File: src/rtl/booth_datapath.sv
// Radix-2 Booth signed-multiplier datapath: executes the MUL_* enables from the control unit
// and returns {Q[0],Q_1} and the iteration-done status it branches on.
module booth_datapath #(
  parameter int unsigned WIDTH = 8
) (
  input  logic                 clk,
  input  logic                 reset,
  input  logic [WIDTH-1:0]     multiplicand,
  input  logic [WIDTH-1:0]     multiplier,
  input  logic                 booth_load,
  input  logic                 booth_add_en,
  input  logic                 booth_sub_en,
  input  logic                 booth_shift_en,
  input  logic                 booth_count_en,
  output logic [1:0]           booth_bits,
  output logic                 booth_counter_done,
  output logic [2*WIDTH-1:0]   product
);

  localparam int unsigned CntW = $clog2(WIDTH) + 1;

  // A and M carry one extra sign bit so that M = -2^(WIDTH-1) negates without overflow.
  logic [WIDTH:0]   a_q, a_d;
  logic [WIDTH:0]   m_q, m_d;
  logic [WIDTH-1:0] q_q, q_d;
  logic             q1_q, q1_d;
  logic [CntW-1:0]  cnt_q, cnt_d;

  always_comb begin
    a_d   = a_q;
    m_d   = m_q;
    q_d   = q_q;
    q1_d  = q1_q;
    cnt_d = cnt_q;

    if (booth_load) begin
      a_d   = '0;
      q_d   = multiplier;
      q1_d  = 1'b0;
      m_d   = {multiplicand[WIDTH-1], multiplicand};
      cnt_d = '0;
    end else begin
      // Add and sub together is illegal and leaves A/Q/Q_1 untouched; shift is then ignored too.
      if (booth_add_en ^ booth_sub_en) begin
        a_d = booth_add_en ? (a_q + m_q) : (a_q - m_q);
      end else if (!booth_add_en && !booth_sub_en && booth_shift_en) begin
        {a_d, q_d, q1_d} = {a_q[WIDTH], a_q, q_q};
      end

      // Saturate at WIDTH so that done can never reassert before the next load.
      if (booth_count_en && (cnt_q != CntW'(WIDTH))) begin
        cnt_d = cnt_q + 1'b1;
      end
    end
  end

  always_ff @(posedge clk or posedge reset) begin
    if (reset) begin
      a_q   <= '0;
      m_q   <= '0;
      q_q   <= '0;
      q1_q  <= 1'b0;
      cnt_q <= '0;
    end else begin
      a_q   <= a_d;
      m_q   <= m_d;
      q_q   <= q_d;
      q1_q  <= q1_d;
      cnt_q <= cnt_d;
    end
  end

  // The controller samples done in its COUNT state, before that state's increment lands.
  assign booth_counter_done = (cnt_q == CntW'(WIDTH - 1));
  assign booth_bits         = {q_q[0], q1_q};
  assign product            = {a_q[WIDTH-1:0], q_q};

endmodule

File: config.mk
export PLATFORM = ihp-sg13g2
export DESIGN_NAME = booth_datapath
export DESIGN_NICKNAME = d
export VERILOG_FILES = /design/src/rtl/booth_datapath.sv
export SDC_FILE = /design/constraint.sdc
export NUM_CORES = 1
export LEC_CHECK = 0
export ABC_AREA = 1
export BUFFER_PORTS_ARGS = -buffer_cell sg13g2_buf_4
export CAP_MARGIN = 0
export CORE_MARGIN = 22
export CORE_UTILIZATION = 49
export DETAILED_ROUTE_END_ITERATION = 10
export GPL_TIMING_DRIVEN = 0
export PLACE_DENSITY_LB_ADDON = 0.15
export SLEW_MARGIN = 20
export SYNTH_ARGS = -nofsm -noshare
export SYNTH_HDL_FRONTEND = slang
export SYNTH_SLANG_ARGS = --single-unit
File: constraint.sdc
create_clock -name clk -period 1.4 [get_ports clk]
set_clock_uncertainty 0.05 [all_clocks]
set_input_delay 0.14 -clock clk [delete_from_list [all_inputs] [get_ports clk]]
set_output_delay 0.14 -clock clk [all_outputs]
set_load 0.05 [all_outputs]
==> reports/qor.txt, run 1 <==
via count: 1641
Synthesized Nets: 242
Routed WL per cell: 21.0 um
Leak: 163 nW
# fillers: 349
number of max-fanout violations in the final report: 0
drt first-iter violations: 72
Slowest cell on crit path: dfrbpq_2
Total Power: 2.46 mW
total count of hold-check failures in the final report: 0
I/O Buffers: 41
first-pass GRT wire length: 9.78 mm
Die Span X: 124 um
Post-DP Area: 3810 um2
slew at the pin closest to its max-slew limit: 296 ps
cells after synthesis: 219
Max Slew Vio Count: 0
Setup crit start: m_q[0]
Final #Nets: 323
Synth Area per Inst: 14.4 um2
Final Cycle Share: 1.13
Req. time, crit path: 1440 ps
wire length on Metal3: 2.62 mm
CTS tree: built
Max Cap Viol: 0
die height: 124 um
post-placement cell count: 267
Clock Pin Slew Worst Setup and Hold Paths: 40 ps
TritonCTS Buffers: 9
Area growth syn-to-layout: 31.0%
placed wire-length estimate: 4.70 mm
element type at the critical path start: register
drt first pass iters: 4
VDD IR max: 4.59 mV
Max Root-Sink Buffers: 2
WL final: 6.29 mm
Tapcells: 0
Multi-input gate area: 1400 um2
Final Non-Filler Cells: 300
PD cells: 594 nW/um2
IO Count: 42
GRT Total Usage: 0.0582
core area: 6360 um2
final worst setup slack: -182 ps
DR vias/cell: 5.47
R2R Path Start: m_q[0]
FMAX: 632 MHz
total gr overflow: 0
final setup vio count: 5
synth warn: 1
failing checks: setup timing
number of diodes: 0
Sequential cell area: 1470 um2
Seq cells post-synth: 30
sequential share of the synthesized area: 0.465
CP endpoint kind: register
initial antenna violation count: 0
root buffer cell: buf_4
Crit Path Max Fanout: 4
WS Path Type: reg2reg
Sink Count: 30
ANT nets after route: 0
Top FF cell, synth: dfrbpq_1
synthesized area: 3160 um2
wl on Metal2: 3.43 mm
critical path's largest stage delay: 200 ps
Die ar.: 15400 um2
Metal4 Wirelength: 240 um
global placer's final weighted congestion: 0.523
layout cell share with drive strength beyond 1: 0.240
critical-path cell list: buf_2 > nand2_1 > nand2_1 > nand3_1 > a21oi_2 > o21ai_1 > nand2_1 > nand2_2 > nand2_2 > nand2_2 > nand2_2 > nand2_2 > nand2_2 > nand2_2 > nand2_2 > buf_1 > nand3_1 > a22oi_1
Hold Crit Start: multiplicand[2]
fin crit period: 1580 ps
vias in the first global route: 1603
crit path DAT: 1620 ps
H-tree depth: 3
# DRC: 0
Slew headroom: 0.882
distinct cell type count after synthesis: 23
largest net degree at the start of global routing: 9
hold crit path type: in2reg
CP dominant cell by count: nand2_2
status: finished, violations left
RSZ-0062 raised after global routing: true
FP Rows: 21
Worst-Skew Late Latency: 220 ps
design area: 4140 um2
Starting Density: 0.496
==> metrics by stage <==
| stage | util | setup slack (ps) | TNS [ps] | hold WS [ps] |
|---|---|---|---|---|
| finish | 0.650 | -182 | -497 | 25.7 |
| global route | 0.650 | -281 | -1050 | 4.31 |
| detailed placement | 0.599 | -229 | -1000 | 231 |
| global placement | 0.591 | -211 | -806 | 228 |
| floorplan | - | -52.0 | -52.0 | 177 |
| CTS | 0.642 | -139 | -417 | 12.5 |
==> state kept, by name, indices dropped and copies added, names as in the netlist <==
register  flops
m_q           8
cnt_q         4
q1_q          1
q_q           8
a_q           9
==> power by group <==
group | switching (mW) | internal (mW) | total, mW
registers | 0.0574 | 1.28 | 1.34
logic | 0.391 | 0.289 | 0.680
clock network | 0.202 | 0.238 | 0.441
==> cell families after synthesis <==
kind of cell / synth area share
and+or+nand+nor: 0.178
AOI/OAI and AO/OA: 0.179
buffers and inverters: 0.0965
DFF: 0.465
xor gates and xnor gates: 0.0643
muxes: 0.0172
==> cells in the final DEF, fill, tap and decap left out, drive strengths merged, types with 7 or more instances in the layout <==
| cell | instances |
|---|---|
| a21oi | 11 |
| a22oi | 14 |
| buf | 93 |
| dfrbpq | 30 |
| inv | 37 |
| nand2 | 33 |
| nand3 | 7 |
| nor2 | 9 |
| o21ai | 33 |
| xnor2 | 12 |
==> layout make-up <==
| type | instances | share of cell area |
|---|---|---|
| flip-flops and latches | 30 | 0.356 |
| multi-input cells | 140 | 0.339 |
| repair buffers | 70 | 0.196 |
| inverters | 35 | 0.0491 |
| clock buffers | 9 | 0.0316 |
| plain buffers | 14 | 0.0246 |
| clock inverters | 2 | 0.00263 |
==> path summary, 6_finish.rpt <==
| path | end | depth (start not counted) | slack [ps] |
|---|---|---|---|
| max | a_q[7] | 18 | -180 |
| max reg2reg | a_q[7] | 18 | -180 |
| max in group asynchronous | q_q[4] | 4 | 660 |
| min in group asynchronous | m_q[2] | 3 | 330 |
| min reg2reg | q1_q | 2 | 240 |
| min | m_q[2] | 3 | 30 |
==> worst max-delay path, delay by kind of cell (launching register included) <==
kind            cells  cell delay, ps
compound gates      3             280
buf+inv             2             170
flops               1             200
simple gates       13             760
==> metal layers <==
layer | GRT usage | vias up | part of all wire
Metal5 | 0 | - | 0
Metal2 | 0.151 | 683 | 0.55
Metal1 | - | 904 | -
Metal3 | 0.0898 | 54 | 0.42
Metal4 | 0 | 0 | 0.038
==> synth_stat cells (all sizes together), types with 2 or more instances <==
cell / count / area, um2
buf: 14 / 102
and3: 2 / 25.4
o21ai: 33 / 299
inv: 35 / 203
nand2b: 3 / 27.2
nor2b: 2 / 21.8
xor2: 2 / 29.0
xnor2: 12 / 174
mux2: 3 / 54.4
dfrbpq: 30 / 1470
a21oi: 11 / 99.8
nand3b: 3 / 38.1
nand3: 7 / 63.5
a22oi: 14 / 152
nand2: 33 / 269
nor3: 4 / 36.3
nor2: 9 / 68.9
==> what timing repair did <==
action	CTS	global route
pin swaps	12	11
hold buffers	0	0
gates resized for setup	1	6
setup endpoints to repair	3	8
gates cloned	0	0
setup buffers	17	6
(Power assumes the default switching activity.)
==> run 2, diff against run 1 <==
--- a/config.mk
+++ b/config.mk
@@ -10,6 +10,7 @@
 export CAP_MARGIN = 0
 export CORE_MARGIN = 22
 export CORE_UTILIZATION = 49
+export CTS_BUF_LIST = sg13g2_buf_16
 export DETAILED_ROUTE_END_ITERATION = 10
 export GPL_TIMING_DRIVEN = 0
 export PLACE_DENSITY_LB_ADDON = 0.15
==> reports/qor.txt, run 2 (synthesis gave the netlist of run 1 again) <==
status: finished, violations left
failing checks: setup timing
Most flops, register: a_q
post-placement cell count: 267
setup TNS: -413 ps
vias in the first global route: 1594
fin crit period: 1530 ps
final worst setup slack: -131 ps
Hold Crit Start: multiplicand[7]
Hold EP: m_q[7]
max FFs per register: 9
CP endpoint kind: register
Max Cap Viol: 0
Crit Path Max Fanout: 4
Post-CTS Hold Fix Bufs: 0
Routed WL per cell: 20.9 um
Die Span X: 124 um
FMAX: 653 MHz
slew at the pin closest to its max-slew limit: 251 ps
IO Count: 42
Multi-input gate area: 1410 um2
Total Power: 3.26 mW
r2r setup slk: -130 ps
commonest non-fill, non-tap cell in the layout: buf_4
placed wire-length estimate: 4.70 mm
Area growth syn-to-layout: 39.3%
design area: 4400 um2
ANT nets after route: 0
# DRC: 0
Critical R2R Capture: a_q[8]
Final #Nets: 321
R2R depth: 18
PD cells: 740 nW/um2
RSZ-0062 raised after global routing: true
first-pass GRT wire length: 9.80 mm
WS Path Type: reg2reg
Metal4 Wirelength: 293 um
GRT Total Usage: 0.0585
Die ar.: 15400 um2
Final Non-Filler Cells: 298
Req. time, crit path: 1390 ps
Sink Count: 30
wl on Metal2: 3.33 mm
Max Root-Sink Buffers: 2
TritonCTS Buffers: 9
WL final: 6.22 mm
R2R Path Start: m_q[1]
core area: 6360 um2
# fillers: 327
hold crit path type: in2reg
VDD IR max: 8.46 mV
Hold Crit Depth: 3
initial antenna violation count: 0
element type at the critical path start: register
root buffer cell: buf_16
Final Cycle Share: 1.09
most frequent cells in the layout: buf_4, buf_1, inv_1
Max Slew Vio Count: 0
I/O Buffers: 41
Sequential cell area: 1470 um2
global placer's final weighted congestion: 0.523
Leak: 156 nW
final setup vio count: 4
H-tree depth: 3
drt first pass iters: 4
die height: 124 um
layout cell share with drive strength beyond 1: 0.238
number of max-fanout violations in the final report: 0
DR vias/cell: 5.46
total gr overflow: 0
Starting Density: 0.496
wire length on Metal3: 2.60 mm
Tapcells: 0
Slew headroom: 0.900
via count: 1628
FP Rows: 21
drt first-iter violations: 75
Worst-Skew Late Latency: 160 ps
crit path DAT: 1520 ps
hold slack: 91.8 ps
total count of hold-check failures in the final report: 0
Clock Pin Slew Worst Setup and Hold Paths: 20 ps
biggest regs: a_q x9, m_q x8, q_q x8
CTS tree: built
largest net degree at the start of global routing: 9
number of diodes: 0
Post-DP Area: 3810 um2
run 2: changes by cell type in the layout (fill, tap and decap cells not counted):
cell	change
nor2_2	+1
nor2_1	-1
buf_16	+9
buf_2	-2
buf_4	-9
run 2: metal layers:
metal	part of all wire	GRT usage
Metal5	0	0
Metal4	0.047	0
Metal3	0.42	0.0905
Metal2	0.54	0.151
run 2: metrics by stage:
stage	utilization	setup slack (ps)
floorplan	-	-52.0
global placement	0.591	-211
detailed placement	0.599	-229
CTS	0.685	-133
global route	0.691	-284
finish	0.691	-131
run 2: worst max-delay path, cell delays in order, from the launching register on:
cell and delay, ps:
dfrbpq_2 190, nor2_2 90, nor2b_2 50, xnor2_1 110, xnor2_1 130, o21ai_1 120
nand2_1 90, nand2_2 50, nand2_2 50, nand2_2 50, nand2_2 50, nand2_2 50
nand2_2 60, nand2_2 40, nand2_2 60, nand2_2 40, nand2_2 40, nand3_1 40
nand2_1 50
run 2: final cells by class:
cell class,instances,area share
plain buffers,14,0.0231
clock buffers,9,0.0928
clock inverters,2,0.00247
inverters,35,0.0462
multi-input cells,140,0.320
flip-flops and latches,30,0.335
repair buffers,68,0.181
run 2: timing repair:
action,in CTS,in global routing
pin swaps,12,6
cloned,0,0
setup endpoints to repair,4,6
resized for setup,2,5
setup buffers,16,5
run 2: worst max path at each step:
stage                            start  endpoint  cells past startpoint
after detailed placement  booth_add_en    a_q[8]                     19
after CTS                       m_q[0]    a_q[8]                     14
after global routing            m_q[1]    a_q[8]                     18
after floorplan                 m_q[1]    a_q[8]                     18
after global placement    booth_add_en    a_q[8]                     19
final                           m_q[1]    a_q[8]                     18
run 2: where the power goes:
group	internal, mW	total, mW	switching (mW)
clock	0.935	1.24	0.305
combinational	0.286	0.675	0.388
sequential	1.28	1.34	0.0585
total	2.51	3.26	0.751
==> run 3, diff against run 2 <==
--- a/config.mk
+++ b/config.mk
@@ -9,7 +9,7 @@
 export BUFFER_PORTS_ARGS = -buffer_cell sg13g2_buf_4
 export CAP_MARGIN = 0
 export CORE_MARGIN = 22
-export CORE_UTILIZATION = 49
+export CORE_UTILIZATION = 30
 export CTS_BUF_LIST = sg13g2_buf_16
 export DETAILED_ROUTE_END_ITERATION = 10
 export GPL_TIMING_DRIVEN = 0
==> reports/qor.txt, run 3 (synthesis gave the netlist of run 1 again) <==
status: finished, violations left
failing checks: setup timing
commonest non-fill, non-tap cell in the layout: buf_1
Critical R2R Capture: a_q[3]
wl on Metal2: 3.65 mm
initial antenna violation count: 0
CTS tree: built
core area: 10000 um2
die height: 147 um
root buffer cell: buf_16
CP dominant cell by count: buf_1
Leak: 379 nW
Die ar.: 21500 um2
number of diodes: 0
Die Span X: 147 um
H-tree depth: 3
Worst-Skew Late Latency: 160 ps
TritonCTS Buffers: 9
via count: 1613
Max Slew Vio Count: 0
first-pass GRT wire length: 10.3 mm
layout cell share with drive strength beyond 1: 0.222
fin crit period: 1550 ps
r2r setup slk: -150 ps
final worst setup slack: -146 ps
total gr overflow: 0
highest routed layer: Metal4
Hold EP: m_q[3]
Post-CTS Hold Fix Bufs: 0
largest net degree at the start of global routing: 9
global placer's final weighted congestion: 0.512
Routed WL per cell: 21.9 um
DR vias/cell: 5.27
R2R Path Start: m_q[1]
Area growth syn-to-layout: 40.7%
biggest regs: a_q x9, m_q x8, q_q x8
I/O Buffers: 41
placed wire-length estimate: 5.07 mm
Util after Layout: 0.442
max FFs per register: 9
R2R depth: 16
Metal4 Wirelength: 28 um
Tapcells: 0
Final #Nets: 324
wire length on Metal3: 3.03 mm
FMAX: 647 MHz
GRT Total Usage: 0.0451
Hold Crit Depth: 3
number of max-fanout violations in the final report: 0
FP Rows: 26
Slew headroom: 0.886
Clock Pin Slew Worst Setup and Hold Paths: 20 ps
WL final: 6.71 mm
IO Count: 42
element type at the critical path start: register
total count of hold-check failures in the final report: 0
Total Power: 3.31 mW
crit path DAT: 1530 ps
ANT nets after route: 0
pre-CTS WS: -231 ps
final setup vio count: 4
Crit Path Max Fanout: 4
Max Cap Viol: 0
critical path's largest stage delay: 190 ps
CP endpoint kind: register
slew at the pin closest to its max-slew limit: 286 ps
Final Cycle Share: 1.10
# DRC: 0
hold crit path type: in2reg
PD cells: 745 nW/um2
critical-path cell list: nor2_2 > nor2b_2 > nand2_1 > nand3_1 > a21oi_2 > o21ai_1 > buf_1 > buf_1 > buf_1 > buf_1 > buf_1 > buf_1 > buf_1 > a21oi_1 > o21ai_1 > a22oi_1
most frequent cells in the layout: buf_1, inv_1, buf_4
Sink Count: 30
Slowest cell on crit path: dfrbpq_2
Max Root-Sink Buffers: 2
Starting Density: 0.314
drt first-iter violations: 72
drt first pass iters: 4
Hold Crit Start: multiplicand[3]
VDD IR max: 12.0 mV
WS Path Type: reg2reg
Req. time, crit path: 1380 ps
RSZ-0062 raised after global routing: true
Most flops, register: a_q
vias in the first global route: 1671
-- run 3: cell types whose count changed in the layout (fill, tap and decap cells not counted), sizes merged --
cell / change
inv: +5
buf: +3
-- run 3: area by class of cell --
cell class	count	area [um2]
Clock buffer	9	408
Clock inverter	7	38.1
Timing Repair Buffer	71	813
Buffer	14	102
Multi-Input combinational cell	140	1410
Sequential cell	30	1470
Inverter	35	203
Fill cell	631	5600
-- run 3: how the worst max path moves through the flow --
stage	from	to	slack, ps
2_1_floorplan	m_q[1]	a_q[8]	-50
3_3_place_gp	booth_add_en	a_q[0]	-220
3_5_place_dp	booth_add_en	a_q[8]	-230
4_1_cts	m_q[0]	a_q[8]	-100
5_1_grt	m_q[1]	a_q[8]	-270
6_report	m_q[1]	a_q[3]	-150
-- run 3: stage by stage --
| stage | area (um2) | TNS (ps) | cells | hold WS [ps] |
|---|---|---|---|---|
| finish | 4440 | -478 | 306 | 94.6 |
| global route | 4440 | -1040 | 306 | 89.6 |
| CTS | 4430 | -378 | 306 | 84.6 |
| detailed placement | 3810 | -1000 | 267 | 233 |
| global placement | 3760 | -934 | 260 | 238 |
| floorplan | 3170 | -52.0 | 219 | 177 |
-- run 3: where the power goes --
part	switching, mW	total [mW]	internal (mW)
logic	0.385	0.672	0.288
registers	0.0581	1.34	1.28
clock network	0.348	1.30	0.946
total	0.791	3.31	2.52
-- run 3: metal layers --
layer	up-vias	track usage
Metal1	917	-
Metal2	684	0.112
Metal3	12	0.0729
Metal4	0	0
Metal5	-	0
-- run 3: repair_timing --
item,in CTS,in global routing
setup buffers,23,4
setup endpoints to repair,4,6
pin swaps,7,12
gates resized for setup,2,2
gates cloned,0,0
hold endpoints to repair,0,0
-- run 3: critical path, delay by kind of cell (launching register included) --
kind / cells / cell delay, ps
compound gates: 5 / 400
buf+inv: 7 / 460
flops: 1 / 190
simple gates: 4 / 310
